[src/rtl/alu_step_ctrl_if.sv]
// ---------------------------------------------------------------------------
// alu_step_ctrl_if
// Bundles the switch/button inputs, the ALU operand/result bus and the
// display-side outputs of the step sequencer.
//   slave  : the sequencer (alu_step_ctrl) side
//   master : the board/ALU/display side that surrounds it
// Signals:
//   step      debounced, synchronized step button (level)
//   clr       synchronous abort/clear (level)
//   sw        switch word
//   op_a/op_b operands to the ALU
//   op_sel    opcode to the ALU
//   alu_out   ALU result
//   alu_flags ALU flags {ZF,CF,OF,SF}
//   result    captured result for the display
//   flags     captured flags {ZF,CF,OF,SF}
//   state     current sequencer state encoding
//   done      one-cycle pulse on capture
// ---------------------------------------------------------------------------
interface alu_step_ctrl_if #(
  parameter int WIDTH = 32,
  parameter int OPW   = 4
);
  logic             step;
  logic             clr;
  logic [WIDTH-1:0] sw;
  logic [WIDTH-1:0] op_a;
  logic [WIDTH-1:0] op_b;
  logic [OPW-1:0]   op_sel;
  logic [WIDTH-1:0] alu_out;
  logic [3:0]       alu_flags;
  logic [WIDTH-1:0] result;
  logic [3:0]       flags;
  logic [2:0]       state;
  logic             done;

  modport slave (
    input  step, clr, sw, alu_out, alu_flags,
    output op_a, op_b, op_sel, result, flags, state, done
  );

  modport master (
    output step, clr, sw, alu_out, alu_flags,
    input  op_a, op_b, op_sel, result, flags, state, done
  );
endinterface

[src/rtl/alu_step_ctrl.sv]
// ---------------------------------------------------------------------------
// alu_step_ctrl
// Step-button sequencer around the ALU. Successive step presses latch the
// switch word as operand A, operand B and then the opcode; after
// EXEC_CYCLES clock edges the ALU result and flags are captured for the
// display and a one-cycle done pulse is raised.
//
// Ports:
//   clk  system clock
//   rst  asynchronous reset, active-high
//   bus  alu_step_ctrl_if.slave (step, clr, sw, alu_out, alu_flags in;
//        op_a, op_b, op_sel, result, flags, state, done out)
//
// Configuration:
//   ALU_CHAIN_EN  when defined, a step press in DONE loads the previous
//                 result as operand A instead of the switch word, so results
//                 can be chained accumulator-style. Undefined by default.
// ---------------------------------------------------------------------------
module alu_step_ctrl #(
  parameter int WIDTH       = 32,
  parameter int OPW         = 4,
  parameter int EXEC_CYCLES = 2
) (
  input  logic            clk,
  input  logic            rst,
  alu_step_ctrl_if.slave  bus
);

  typedef enum logic [2:0] {
    S_IDLE  = 3'd0,
    S_GOT_A = 3'd1,
    S_GOT_B = 3'd2,
    S_EXEC  = 3'd3,
    S_DONE  = 3'd4
  } state_e;

  // Counter preload: EXEC_CYCLES-1 further edges are spent counting down,
  // the edge that sees cnt==0 performs the capture.
  localparam logic [3:0] CNT_INIT = 4'(EXEC_CYCLES - 1);

  state_e           state_q,    state_d;
  logic             step_dly_q, step_dly_d;
  logic [3:0]       cnt_q,      cnt_d;
  logic [WIDTH-1:0] op_a_q,     op_a_d;
  logic [WIDTH-1:0] op_b_q,     op_b_d;
  logic [OPW-1:0]   op_sel_q,   op_sel_d;
  logic [WIDTH-1:0] result_q,   result_d;
  logic [3:0]       flags_q,    flags_d;
  logic             done_q,     done_d;
  logic             step_pulse;

  // Rising edge of the (already debounced) step level: one pulse per press.
  assign step_pulse = bus.step & ~step_dly_q;

  // Next-state and datapath update logic.
  always_comb begin
    state_d    = state_q;
    step_dly_d = bus.step;
    cnt_d      = cnt_q;
    op_a_d     = op_a_q;
    op_b_d     = op_b_q;
    op_sel_d   = op_sel_q;
    result_d   = result_q;
    flags_d    = flags_q;
    done_d     = 1'b0;

    if (bus.clr) begin
      // Abort: operands and sequencing are cleared, displayed result kept.
      state_d  = S_IDLE;
      cnt_d    = 4'd0;
      op_a_d   = '0;
      op_b_d   = '0;
      op_sel_d = '0;
    end else begin
      case (state_q)
        S_IDLE: begin
          if (step_pulse) begin
            op_a_d  = bus.sw;
            state_d = S_GOT_A;
          end else begin
            state_d = S_IDLE;
          end
        end
        S_GOT_A: begin
          if (step_pulse) begin
            op_b_d  = bus.sw;
            state_d = S_GOT_B;
          end else begin
            state_d = S_GOT_A;
          end
        end
        S_GOT_B: begin
          if (step_pulse) begin
            op_sel_d = bus.sw[OPW-1:0];
            cnt_d    = CNT_INIT;
            state_d  = S_EXEC;
          end else begin
            state_d = S_GOT_B;
          end
        end
        S_EXEC: begin
          // Step presses are ignored while the ALU settles.
          if (cnt_q != 4'd0) begin
            cnt_d   = cnt_q - 4'd1;
            state_d = S_EXEC;
          end else begin
            result_d = bus.alu_out;
            flags_d  = bus.alu_flags;
            done_d   = 1'b1;
            state_d  = S_DONE;
          end
        end
        S_DONE: begin
          if (step_pulse) begin
`ifdef ALU_CHAIN_EN
            op_a_d = result_q;
`else
            op_a_d = bus.sw;
`endif
            state_d = S_GOT_A;
          end else begin
            state_d = S_DONE;
          end
        end
        default: begin
          // Unused encodings fall back to IDLE on the next edge.
          state_d = S_IDLE;
        end
      endcase
    end
  end

  // State and datapath registers with asynchronous reset.
  always_ff @(posedge clk or posedge rst) begin
    if (rst) begin
      state_q    <= S_IDLE;
      step_dly_q <= 1'b0;
      cnt_q      <= 4'd0;
      op_a_q     <= '0;
      op_b_q     <= '0;
      op_sel_q   <= '0;
      result_q   <= '0;
      flags_q    <= 4'd0;
      done_q     <= 1'b0;
    end else begin
      state_q    <= state_d;
      step_dly_q <= step_dly_d;
      cnt_q      <= cnt_d;
      op_a_q     <= op_a_d;
      op_b_q     <= op_b_d;
      op_sel_q   <= op_sel_d;
      result_q   <= result_d;
      flags_q    <= flags_d;
      done_q     <= done_d;
    end
  end

  assign bus.op_a   = op_a_q;
  assign bus.op_b   = op_b_q;
  assign bus.op_sel = op_sel_q;
  assign bus.result = result_q;
  assign bus.flags  = flags_q;
  assign bus.state  = state_q;
  assign bus.done   = done_q;

endmodule

[src/flat_wrapper.sv]
// flat-port wrapper written by rule: the top's interface ports become plain ports
module alu_step_ctrl_flat 
#(
  parameter int WIDTH       = 32,
  parameter int OPW         = 4,
  parameter int EXEC_CYCLES = 2
)
  (clk, rst, bus_step, bus_clr, bus_sw, bus_alu_out, bus_alu_flags, bus_op_a, bus_op_b, bus_op_sel, bus_result, bus_flags, bus_state, bus_done);
  alu_step_ctrl_if #(.WIDTH(WIDTH), .OPW(OPW)) bus_i ();
  input  logic clk;
  input  logic rst;
  input wire logic [$bits(bus_i.step)-1:0] bus_step;
  input wire logic [$bits(bus_i.clr)-1:0] bus_clr;
  input wire logic [$bits(bus_i.sw)-1:0] bus_sw;
  input wire logic [$bits(bus_i.alu_out)-1:0] bus_alu_out;
  input wire logic [$bits(bus_i.alu_flags)-1:0] bus_alu_flags;
  output wire logic [$bits(bus_i.op_a)-1:0] bus_op_a;
  output wire logic [$bits(bus_i.op_b)-1:0] bus_op_b;
  output wire logic [$bits(bus_i.op_sel)-1:0] bus_op_sel;
  output wire logic [$bits(bus_i.result)-1:0] bus_result;
  output wire logic [$bits(bus_i.flags)-1:0] bus_flags;
  output wire logic [$bits(bus_i.state)-1:0] bus_state;
  output wire logic [$bits(bus_i.done)-1:0] bus_done;
  assign bus_i.step = bus_step;
  assign bus_i.clr = bus_clr;
  assign bus_i.sw = bus_sw;
  assign bus_i.alu_out = bus_alu_out;
  assign bus_i.alu_flags = bus_alu_flags;
  assign bus_op_a = bus_i.op_a;
  assign bus_op_b = bus_i.op_b;
  assign bus_op_sel = bus_i.op_sel;
  assign bus_result = bus_i.result;
  assign bus_flags = bus_i.flags;
  assign bus_state = bus_i.state;
  assign bus_done = bus_i.done;
  alu_step_ctrl #(.WIDTH(WIDTH), .OPW(OPW), .EXEC_CYCLES(EXEC_CYCLES)) u_core (.clk(clk), .rst(rst), .bus(bus_i));
endmodule
[config.mk]
export PLATFORM = ihp-sg13g2
export DESIGN_NAME = alu_step_ctrl_flat
export DESIGN_NICKNAME = d
export VERILOG_FILES = /design/src/rtl/alu_step_ctrl_if.sv /design/src/rtl/alu_step_ctrl.sv /design/src/flat_wrapper.sv
export SDC_FILE = /design/constraint.sdc
export NUM_CORES = 1
export LEC_CHECK = 0
export ABC_AREA = 0
export BUFFER_PORTS_ARGS = -buffer_cell sg13g2_buf_1
export CAP_MARGIN = 25
export CORE_MARGIN = 35
export CORE_UTILIZATION = 55
export DETAILED_ROUTE_END_ITERATION = 10
export GPL_TIMING_DRIVEN = 0
export PLACE_DENSITY = 0.88
export SLEW_MARGIN = 20
export SYNTH_ARGS = -nofsm -noshare
export SYNTH_HDL_FRONTEND = slang
export SYNTH_SLANG_ARGS = --single-unit
[constraint.sdc]
create_clock -name clk -period 4.27 [get_ports clk]
set_clock_uncertainty 0.15 [all_clocks]
set_input_delay 0.427 -clock clk [delete_from_list [all_inputs] [get_ports clk]]
set_output_delay 0.427 -clock clk [all_outputs]
set_load 0.005 [all_outputs]
# Yosys cells after proc, flatten, opt, wreduce, memory -nomap -nowiden
# Index checks and enable logic that the tools add are counted.
dict set report totals {
  ram_bits 0
  ff_bits 113
  latch_bits 0
  mem_bits_ro 0
  inputBits 72
  memories 0
  out_inout_bits 108
  elab_cells 55
}
dict set report op_classes {
  reduce_logical 13
  div_mod_pow 0
  n_lt_le_gt_ge 0
  bitwise_logic 4
  mul 0
  add_sub_neg 1
  n_mux 22
  n_eq_ne 6
  shift 0
}
# operator count
set op_table {}
lappend op_table {{32-bit two-way mux} 5}
lappend op_table {{4-bit two-way mux} 6}
lappend op_table {{3-bit one-hot mux with 5 select lines} 1}
lappend op_table {{3-bit two-way mux} 3}
lappend op_table {{4-bit one-hot mux with 2 select lines} 1}
lappend op_table {{2-bit nonzero test} 4}
lappend op_table {{3-bit by 2-bit == test with 1-bit output (second input constant)} 2}
lappend op_table {{3-bit by 2-bit != test with 1-bit output (second input constant)} 2}
lappend op_table {{2-bit AND reduction} 3}
lappend op_table {{3-bit AND reduction} 2}
lappend op_table {{1-bit two-way mux} 5}
lappend op_table {{4-bit nonzero test} 1}
lappend op_table {{4-bit by 1-bit subtractor with 4-bit output (second input constant)} 1}
lappend op_table {{3-bit by 1-bit == test with 1-bit output (second input constant)} 1}
lappend op_table {{3-bit == test (second input constant)} 1}
lappend op_table {{3-bit logical NOT} 1}
lappend op_table {{1-bit inverter} 3}
lappend op_table {{3-bit nonzero test} 1}
lappend op_table {{2-bit two-way mux} 1}
lappend op_table {{2-bit OR reduction} 1}
lappend op_table {{1-bit AND} 1}

# Logic depth before layout (Yosys ltp)
# Gate-level depths: netlist (run 1).
dict set report logic_depth {
  depth_word 5
  ltp_mapped 6
  mapped_depth_nobuf 4
}

# Worst setup path before layout (run 1)
# OpenSTA, ideal clock, no wires.
dict set report synth_timing {
  path_kind {input-to-reg}
  start {in bus_step}
  end {reg u_core.op_b_q[31] (netlist: u_core.bus.op_b[31])}
  path_stages 6
  t_required_ns 3.998
  setup_time_ns 0.122
  setup_slack_ns 3.040
  t_arrival_ns 0.957
  cell_sequence {nand2b_1 or4_1 buf_4 buf_4 nand3b_1 o21ai_1}
}
dict set report synth_between {
  elab_chain_len 3
}
# element line_no
set synth_rtl {}
lappend synth_rtl {{start: declaration} flat_wrapper.sv:12} ;# input wire logic [$bits(bus_i.step)-1:0] bus_step;
lappend synth_rtl {{1-bit AND} alu_step_ctrl.sv:53} ;# assign step_pulse = bus.step & ~step_dly_q;
lappend synth_rtl {{2-bit nonzero test (no line)} --}
lappend synth_rtl {{2-bit AND reduction (no line)} --}
lappend synth_rtl {{end signal: assignment} alu_step_ctrl.sv:150} ;# op_b_q <= op_b_d;
lappend synth_rtl {{end: declaration} alu_step_ctrl.sv:45} ;# logic [WIDTH-1:0] op_b_q, op_b_d;
# Every way passes these cells.
# A chain may end at the register's enable or synchronous reset.

# Worst setup path in the final report (run 1)
dict set report layout_timing {
  start {in bus_step}
  end {reg u_core.op_b_q[14] (netlist: u_core.bus.op_b[14])}
}
# The elaborated chain is that of the path after synthesis.

==> results of run 1 <==
==> flip-flops by register name, indices dropped and copies added, names as in the netlist <==
name / cells
u_core.bus.done: 1
u_core.bus.flags: 4
u_core.bus.op_a: 32
u_core.bus.op_b: 32
u_core.bus.op_sel: 4
u_core.bus.result: 32
u_core.bus.state: 3
u_core.cnt_q: 4
u_core.step_dly_q: 1
==> what timing repair did <==
action,in CTS,in global routing
endpoints found under the setup margin,0,0
hold buffers,1,0
hold endpoints to repair,1,0
==> cells in the mapped netlist (2+ instances only) <==
cell type,instances
a21oi_1,13
buf_1,8
buf_16,3
buf_4,14
dfrbpq_1,113
inv_1,5
mux2_1,29
mux2_2,7
nand2_1,39
nand2_2,2
nand2b_1,40
nand3_1,2
nand3b_1,32
nor2_1,7
nor3_1,2
nor3_2,2
nor4_1,2
o21ai_1,69
==> worst max-delay path by stage <==
stage,start,to
global route,u_core.bus.state[0],u_core.bus.flags[2]
finish,bus_step,u_core.bus.op_b[14]
CTS,u_core.bus.state[0],u_core.bus.flags[2]
detailed placement,bus_clr,u_core.bus.result[5]
floorplan,rst,u_core.bus.done
global placement,rst,u_core.bus.result[3]
==> routing by layer <==
metal   part of all wire, %  up-vias
Metal1                    -     2029
Metal4                  3.0        4
Metal3                   49      125
Metal2                   48     1953
Metal5                0.079        -
==> through the flow <==
stage                     util [%]  instances  hold slack (ns)  power (mW)  cell area (sq um)
after floorplan                  -        396            0.120        1.63               8690
after global placement        65.9        575            0.119        1.71               9990
after detailed placement      68.1        621            0.125        1.71              10300
after CTS                     74.4        686           0.0288        2.60              11300
after global routing          74.4        686           0.0139        2.68              11300
final                         74.4        686           0.0429        2.60              11300
==> power by group <==
| part | total (mW) | switching (mW) | internal [mW] |
|---|---|---|---|
| Clock | 0.897 | 0.331 | 0.565 |
| Combinational | 0.164 | 0.0888 | 0.0752 |
| Sequential | 1.54 | 0.0232 | 1.51 |
| Total | 2.60 | 0.443 | 2.15 |
==> placed cells by master, fill, tap and decap left out <==
cell type        n
mux2_1          29
buf_16           3
nor2_1           7
o21ai_1         69
nor3_1           2
or2_1            1
buf_4           47
buf_1          233
nand3_1          2
nor2b_1          1
nor3_2           2
nand2b_2         1
nand2_2          2
dlygate4sd3_1    1
nand2_1         39
a21oi_1         13
mux2_2           7
nor4_1           2
buf_8           17
inv_1           20
nor4_2           1
dfrbpq_1       113
nand2b_1        40
or4_1            1
nand3b_1        32
and2_1           1
==> cell type report <==
class	count	share of cell area, %
clock buffer	49	7.60
timing repair buffer	226	14.6
multi-input combinational	252	24.0
buffer	26	3.73
inverter	5	0.241
sequential	113	49.1
clock inverter	15	0.724
==> worst min-delay path: stages <==
cell     delay, ns
buf_1         0.06
nand2_1       0.04
a21oi_1       0.05
==> kinds of logic after synthesis <==
family,Yosys count
and+or+nand+nor,134
AOI/OAI and AO/OA,82
DFF,113
muxes,36
buffers and inverters,31
==> impl_metrics.csv, run 1 <==
group,metric,value,unit
worst_hold_path,holdCritPathClass,"in -> reg",
critical_path,crit_top_cell,"buf_1",
critical_path,r2r_slack,2.50,ns
critical_path,r2r_start,"u_core.bus.state[0]",
timing,setup_slack,2.46,ns
critical_path,cp_cell_sequence,"dlygate4sd3_1 > buf_1 > nand2b_1 > or4_1 > buf_4 > buf_1 > buf_4 > buf_1 > nand3b_1 > o21ai_1",
yosys,syn_inst,396,
critical_path,slowest_stage,"dlygate4sd3_1",
global_routing,top_usage_layer,"Metal2",
floorplan,dieArea,0.0383,sq mm
finish,n_fill_cell,640,
worst_hold_path,hold_path_end,"u_core.bus.op_sel[3]",
yosys,synth.distinct_cells,25,
finish,drive_gt1_share,11.7,%
status,violations,"fanout limit",
timing,slew_headroom,84.7,%
drt,drc,0,
drt,postRouteAntennaNets,0,
timing,fmax,554,MHz
yosys,ys_seq_area_share,63.7,%
finish,area_growth,29.8,%
clock_tree,clock-root-buffer,"buf_4",
timing,worst_pin_slew,0.383,ns
critical_path,crit_path_max_incr_delay,0.36,ns
yosys,synthXorXnorAreaFrac,0,%
global_routing,grt_pass1_vias,4289,
timing,fin_crit,1.81,ns
critical_path,criticalPathCategory,"in -> reg",
clock_tree,clk_pin_slew,0.04,ns
yosys,yosysTopAreaCell,"dfrbpq_1",
floorplan,die_h,196,um
drt,wl_metal3,11.7,mm
yosys,synthMuxAreaShare,7.66,%
finish,diodes,0,
yosys,synthDominantCellAreaShare,63.7,%
timing,drv_fanout,1,
global_routing,antenna_found_initial,0,
timing,tns,0,ns
floorplan,core-area,0.0152,sq mm
clock_tree,numCtsBuffers,49,
clock_tree,ctsResizeCount,0,
clock_tree,clockBufferDepth,3,
floorplan,die_x,196,um
global_routing,grt_usage,8.16,%
global_routing,grt_pass1_wl,34.7,mm
timing,hold_viol_final,0,
critical_path,startpoint_type,"input pin",
drt,wire_per_inst,35.0,um
finish,final_nets,745,
yosys,synth_area_leaders,"dfrbpq_1 (64%), o21ai_1 (7.2%), mux2_1 (6.1%)",
flow_run,maxCapViolCount,0,
yosys,ys_ff_latch,113,
global_routing,grtUsagemetal3,14.1,%
yosys,ys_warn_count,1,
clock_tree,insertion_delay,0.42,ns
pwr,power.density,230,mW/mm^2
critical_path,crit_path_end_kind,"flop",
drt,first_iter_violations,220,
yosys,synth_compound_area_share,8.56,%
floorplan,start_util,57.3,%
finish,multiInputGateArea,0.00270,sq mm
critical_path,reg2reg_depth,8,
critical_path,worst_ep_arrival_time,1.94,ns
clock_tree,cts_setup_buffers,0,
yosys,synth_ff_type,"dfrbpq_1",
critical_path,crit_cells,10,
drt,dr.pass1.iters,5,
clock_tree,cts_sinks,113,
drt,wl_metal2,11.6,mm
worst_hold_path,whs_path_depth,3,
critical_path,crit_family,"buffers and inverters",
global_routing,grt_max_degree,17,
global_routing,use_metal4,0.134,%
floorplan,nWellTaps,0,
timing,slew_violations,0,
critical_path,path_buf_inv,6,
place,gp_congestion,0.591,
floorplan,io_pins,180,
floorplan,rows,32,
status,outcome,"finished with violations",
yosys,synth_comb_area_leader,"simple AND/OR/NAND/NOR gates",
place,dp_slack,2.33,ns
global_routing,grt_overflow,0,
place,port_buffers,179,
pwr,leakagePower,324,nW
yosys,syn_avg_cell_area,21.9,sq um
critical_path,crit_fanout,8,
clock_tree,tritoncts,"done",
critical_path,required,4.40,ns
yosys,yosys.area_share.simple,14.9,%
critical_path,r2r_end,"u_core.bus.result[14]",
clock_tree,htreeDepth,5,
pwr,ir_drop,3.60,mV
yosys,syn_area,0.00869,sq mm
timing,setup_viol,0,
drt,vias_per_cell,5.99,
yosys,synth_nets,468,
drt,wl_metal4,728,um
place,post-dp-hpwl,19.1,mm
worst_hold_path,hold_start,"bus_sw[3]",
global_routing,global_route.usage.metal2,18.9,%
drt,drt_wl_total,24.0,mm
timing,rsz0062_at_grt,"no",
timing,fin_crit_sh,42.3,%
drt,routed-via-count,4111,
finish,ff_latch_area,0.00554,sq mm
No activity file was read; power rests on OpenSTA's default activity.
==> run 2, diff against run 1 <==
- CORE_UTILIZATION: 55 -> 46
- PLACE_DENSITY: 0.88 -> 0.78
- clock period: 4.27 -> 1.5 ns (I/O delays scaled with it)
==> impl_metrics.csv, run 2 (synthesis gave the netlist of run 1 again) <==
group,metric,value,unit
floorplan,rows,35,
timing,worst_pin_slew,0.248,ns
timing,fmax,701,MHz
floorplan,dieArea,0.0430,sq mm
floorplan,nWellTaps,0,
finish,fin_cells,763,
floorplan,die_x,207,um
floorplan,core-area,0.0182,sq mm
critical_path,reg2reg_depth,7,
drt,first_iter_violations,258,
floorplan,die_h,207,um
place,gp_congestion,0.559,
worst_hold_path,holdCritPathClass,"in -> reg",
pwr,leakagePower,447,nW
clock_tree,tritoncts,"done",
drt,wl_metal3,10.2,mm
drt,dr.pass1.iters,4,
finish,final_area,0.0125,sq mm
clock_tree,clk_pin_slew,0.04,ns
critical_path,required,1.64,ns
status,outcome,"finished with violations",
status,violations,"fanout limit",
drt,vias_per_cell,5.65,
global_routing,grt_pass1_wl,36.8,mm
critical_path,crit_family,"buffers and inverters",
drt,postRouteAntennaNets,0,
drt,drc,0,
clock_tree,cts_sinks,113,
finish,diodes,0,
place,port_buffers,179,
clock_tree,clock-root-buffer,"buf_4",
critical_path,crit_cells,7,
clock_tree,insertion_delay,0.42,ns
drt,routed-via-count,4309,
timing,hold_viol_final,0,
critical_path,slowest_stage,"dfrbpq_1",
clock_tree,numCtsBuffers,49,
pwr,power.density,604,mW/mm^2
critical_path,startpoint_type,"flop",
drt,wire_per_inst,34.1,um
global_routing,grt_max_degree,17,
finish,final_util,69.0,%
drt,wl_metal4,1.08,mm
timing,slew_headroom,90.1,%
finish,final_nets,822,
timing,rsz0062_at_grt,"no",
critical_path,cp_cell_sequence,"nor4_2 > nand2_2 > buf_8 > buf_4 > buf_16 > buf_2 > mux2_1",
drt,wl_metal2,14.8,mm
floorplan,io_pins,180,
flow_run,maxCapViolCount,0,
critical_path,crit_path_max_incr_delay,0.21,ns
finish,area_growth,44.2,%
global_routing,grt_pass1_vias,4607,
finish,final_cell_mix,"buf_1 (224), dfrbpq_1 (111), dlygate4sd3_1 (72)",
drt,drt_wl_total,26.1,mm
global_routing,antenna_found_initial,0,
clock_tree,clockBufferDepth,3,
critical_path,criticalPathCategory,"reg -> reg",
place,post-dp-hpwl,19.6,mm
pwr,ir_drop,6.55,mV
critical_path,crit_fanout,8,
finish,mostFrequentLayoutCell,"buf_1",
timing,drv_fanout,1,
place,place_area,0.0103,sq mm
timing,fin_crit_sh,95.1,%
timing,setup_viol,0,
critical_path,worst_ep_arrival_time,1.57,ns
worst_hold_path,whs_path_depth,2,
finish,drive_gt1_share,13.2,%
floorplan,start_util,47.8,%
global_routing,grt_usage,7.88,%
place,place_inst,621,
critical_path,path_buf_inv,4,
global_routing,grt_overflow,0,
critical_path,crit_path_end_kind,"flop",
timing,slew_violations,0,
timing,fin_crit,1.43,ns
clock_tree,htreeDepth,5,
-- run 2: cell types whose count changed in the layout (fill, tap and decap cells not counted), sizes merged --
cell         before  now
buf             300  306
dlygate4sd3       1   72
-- run 2: stage by stage --
stage / hold WS (ns) / setup WS, ns / setup TNS, ns / power, mW
after detailed placement: 0.124 / -0.239 / -9.28 / 4.88
after global placement: 0.112 / -0.396 / -42.42 / 4.84
after floorplan: 0.0322 / 0.00203 / 0 / 4.62
after CTS: 0.0590 / 0.0106 / 0 / 7.56
after global routing: 0.0593 / 0.00378 / 0 / 7.82
final: 0.0881 / 0.0734 / 0 / 7.56
-- run 2: worst reg2reg max path: cells and delay by family (launching register included) --
family | cells | stage delay, ns
buffers and inverters | 4 | 0.45
flip-flops | 1 | 0.21
AND/OR/NAND/NOR | 2 | 0.31
multiplexers | 1 | 0.17
-- run 2: area by class of cell --
class | instances | area, sq um
fillers | 856 | 5640
flip-flops and latches | 113 | 5540
repair buffers | 303 | 2880
multi-input cells | 252 | 2710
clock buffers | 49 | 856
plain buffers | 26 | 421
clock inverters | 15 | 81.6
inverters | 5 | 30.8
-- run 2: path summary, 6_finish.rpt --
check,from,to,slack (ns)
setup / recovery,u_core.cnt_q[1],u_core.bus.result[19],0.07
hold / removal,bus_step,u_core.step_dly_q,0.09
setup reg to reg,u_core.cnt_q[1],u_core.bus.result[19],0.07
hold reg to reg,u_core.bus.op_a[14],u_core.bus.op_a[14],0.13
max in group asynchronous,rst,u_core.bus.op_a[21],0.13
min in group asynchronous,rst,u_core.cnt_q[1],0.36
-- run 2: repair_timing --
item	CTS	global route
pin swaps	0	2
setup endpoints to repair	87	79
setup buffers	0	6
hold buffers	72	0
hold endpoints to repair	113	0
gates resized for setup	8	13
-- run 2: metal layers --
metal   share of wire [%]  GRT usage (%)
Metal5                  0              0
Metal4                4.1          0.624
Metal2                 57           21.0
Metal3                 39           11.0
-- run 2: power by group --
group / total (mW) / switching, mW / internal (mW)
clock: 2.60 / 0.986 / 1.61
sequential: 4.37 / 0.0619 / 4.30
combinational: 0.600 / 0.280 / 0.319
total: 7.56 / 1.33 / 6.23
==> run 3, diff against run 2 <==
- CORE_UTILIZATION: 46 -> 55
- PLACE_DENSITY: 0.78 -> 0.88
- SKIP_CTS_REPAIR_TIMING: not set -> 1
- clock period: 1.5 -> 1.72 ns (I/O delays scaled with it)
==> impl_metrics.csv, run 3 (synthesis gave the netlist of run 1 again) <==
group,metric,value,unit
status,outcome,"finished with violations",
status,violations,"fanout limit",
timing,fin_crit_sh,98.0,%
drt,wl_metal2,13.9,mm
critical_path,crit_path_end_kind,"flop",
global_routing,grt_pass1_wl,34.4,mm
clock_tree,tritoncts,"done",
finish,final_cell_mix,"buf_1 (231), dfrbpq_1 (112), dlygate4sd3_1 (70)",
finish,area_growth,42.9,%
clock_tree,htreeDepth,5,
timing,fin_crit,1.69,ns
floorplan,nWellTaps,0,
drt,routed-via-count,4550,
floorplan,die_x,196,um
clock_tree,clock-root-buffer,"buf_4",
place,post-dp-hpwl,19.2,mm
timing,slew_violations,0,
timing,tns,0,ns
place,dp_slack,-0.0733,ns
worst_hold_path,holdCritPathClass,"in -> async",
floorplan,start_util,57.3,%
global_routing,grt_usage,8.08,%
critical_path,criticalPathCategory,"reg -> reg",
critical_path,worst_ep_arrival_time,1.84,ns
drt,dr.pass1.iters,4,
finish,final_area,0.0124,sq mm
floorplan,rows,32,
clock_tree,cts_sinks,113,
floorplan,dieArea,0.0383,sq mm
drt,wl_metal3,13.0,mm
critical_path,r2r_slack,0.03,ns
finish,drive_gt1_share,11.2,%
drt,drc,0,
timing,slew_headroom,89.9,%
floorplan,io_pins,180,
place,port_buffers,179,
global_routing,antenna_found_initial,0,
floorplan,core-area,0.0152,sq mm
flow_run,maxCapViolCount,0,
timing,fmax,593,MHz
pwr,leakagePower,290,nW
place,place_area,0.0103,sq mm
drt,wl_metal4,1.07,mm
global_routing,grt_pass1_vias,4258,
global_routing,grt_max_degree,17,
global_routing,grt_overflow,0,
floorplan,die_h,196,um
finish,diodes,0,
drt,top_layer_used,"Metal4",
critical_path,startpoint_type,"flop",
drt,first_iter_violations,313,
drt,vias_per_cell,6.02,
clock_tree,clk_pin_slew,0.05,ns
clock_tree,clockBufferDepth,3,
place,gp_congestion,0.602,
pwr,power.density,534,mW/mm^2
critical_path,crit_fanout,8,
drt,postRouteAntennaNets,0,
timing,worst_pin_slew,0.252,ns
clock_tree,insertion_delay,0.42,ns
timing,setup_slack,0.0341,ns
timing,hold_viol_final,0,
pwr,ir_drop,12.0,mV
timing,holdWs,0.0424,ns
finish,final_nets,815,
drt,drt_wl_total,27.9,mm
finish,fin_cells,756,
clock_tree,numCtsBuffers,49,
timing,drv_fanout,1,
drt,wire_per_inst,37.0,um
finish,mostFrequentLayoutCell,"buf_1",
critical_path,required,1.87,ns
timing,setup_viol,0,
place,place_inst,622,
[run 3: cell types whose count changed in the layout (fill, tap and decap cells not counted), sizes merged]
cell / before / now
buf: 306 / 301
dlygate4sd3: 72 / 70
[run 3: metal layers]
| layer | vias up | track usage (%) |
|---|---|---|
| Metal5 | - | 0 |
| Metal4 | 0 | 0 |
| Metal3 | 164 | 14.3 |
| Metal2 | 2217 | 18.4 |
| Metal1 | 2169 | - |
[run 3: where the power goes]
part | internal [mW] | switching [mW]
Clock | 1.40 | 0.878
Combinational | 0.271 | 0.258
Sequential | 3.75 | 0.0665
[run 3: layout make-up]
type / instances / area [sq um]
multi-input cells: 252 / 2700
fillers: 498 / 2740
inverters: 5 / 29.0
flip-flops and latches: 113 / 5540
plain buffers: 26 / 421
clock buffers: 49 / 856
clock inverters: 15 / 81.6
repair buffers: 296 / 2790
[run 3: per-stage QoR]
step	util (%)	power, mW
4_1_cts	74.4	6.47
6_report	81.9	6.63
5_1_grt	81.9	6.83
3_5_place_dp	68.2	4.26
2_1_floorplan	-	4.02
3_3_place_gp	65.9	4.22
[run 3: worst max-delay path, stage by stage, from the launching register on]
cell      delay (ns)
dfrbpq_1        0.26
nand2_2         0.08
nor3_2          0.16
nand2_2         0.09
buf_8           0.09
buf_2           0.19
buf_16          0.13
buf_1           0.18
mux2_1          0.22
[run 3: worst paths after layout]
| check | to | from | depth (start not counted) |
|---|---|---|---|
| worst max-delay path | u_core.bus.result[14] | u_core.bus.state[1] | 8 |
| worst min-delay path | u_core.bus.op_b[26] | rst | 4 |
| worst max register to register | u_core.bus.result[14] | u_core.bus.state[1] | 8 |
| worst min register to register | u_core.bus.op_a[10] | u_core.bus.op_a[10] | 2 |
| max in group asynchronous | u_core.bus.result[25] | rst | 6 |
| min in group clk | u_core.step_dly_q | bus_step | 2 |
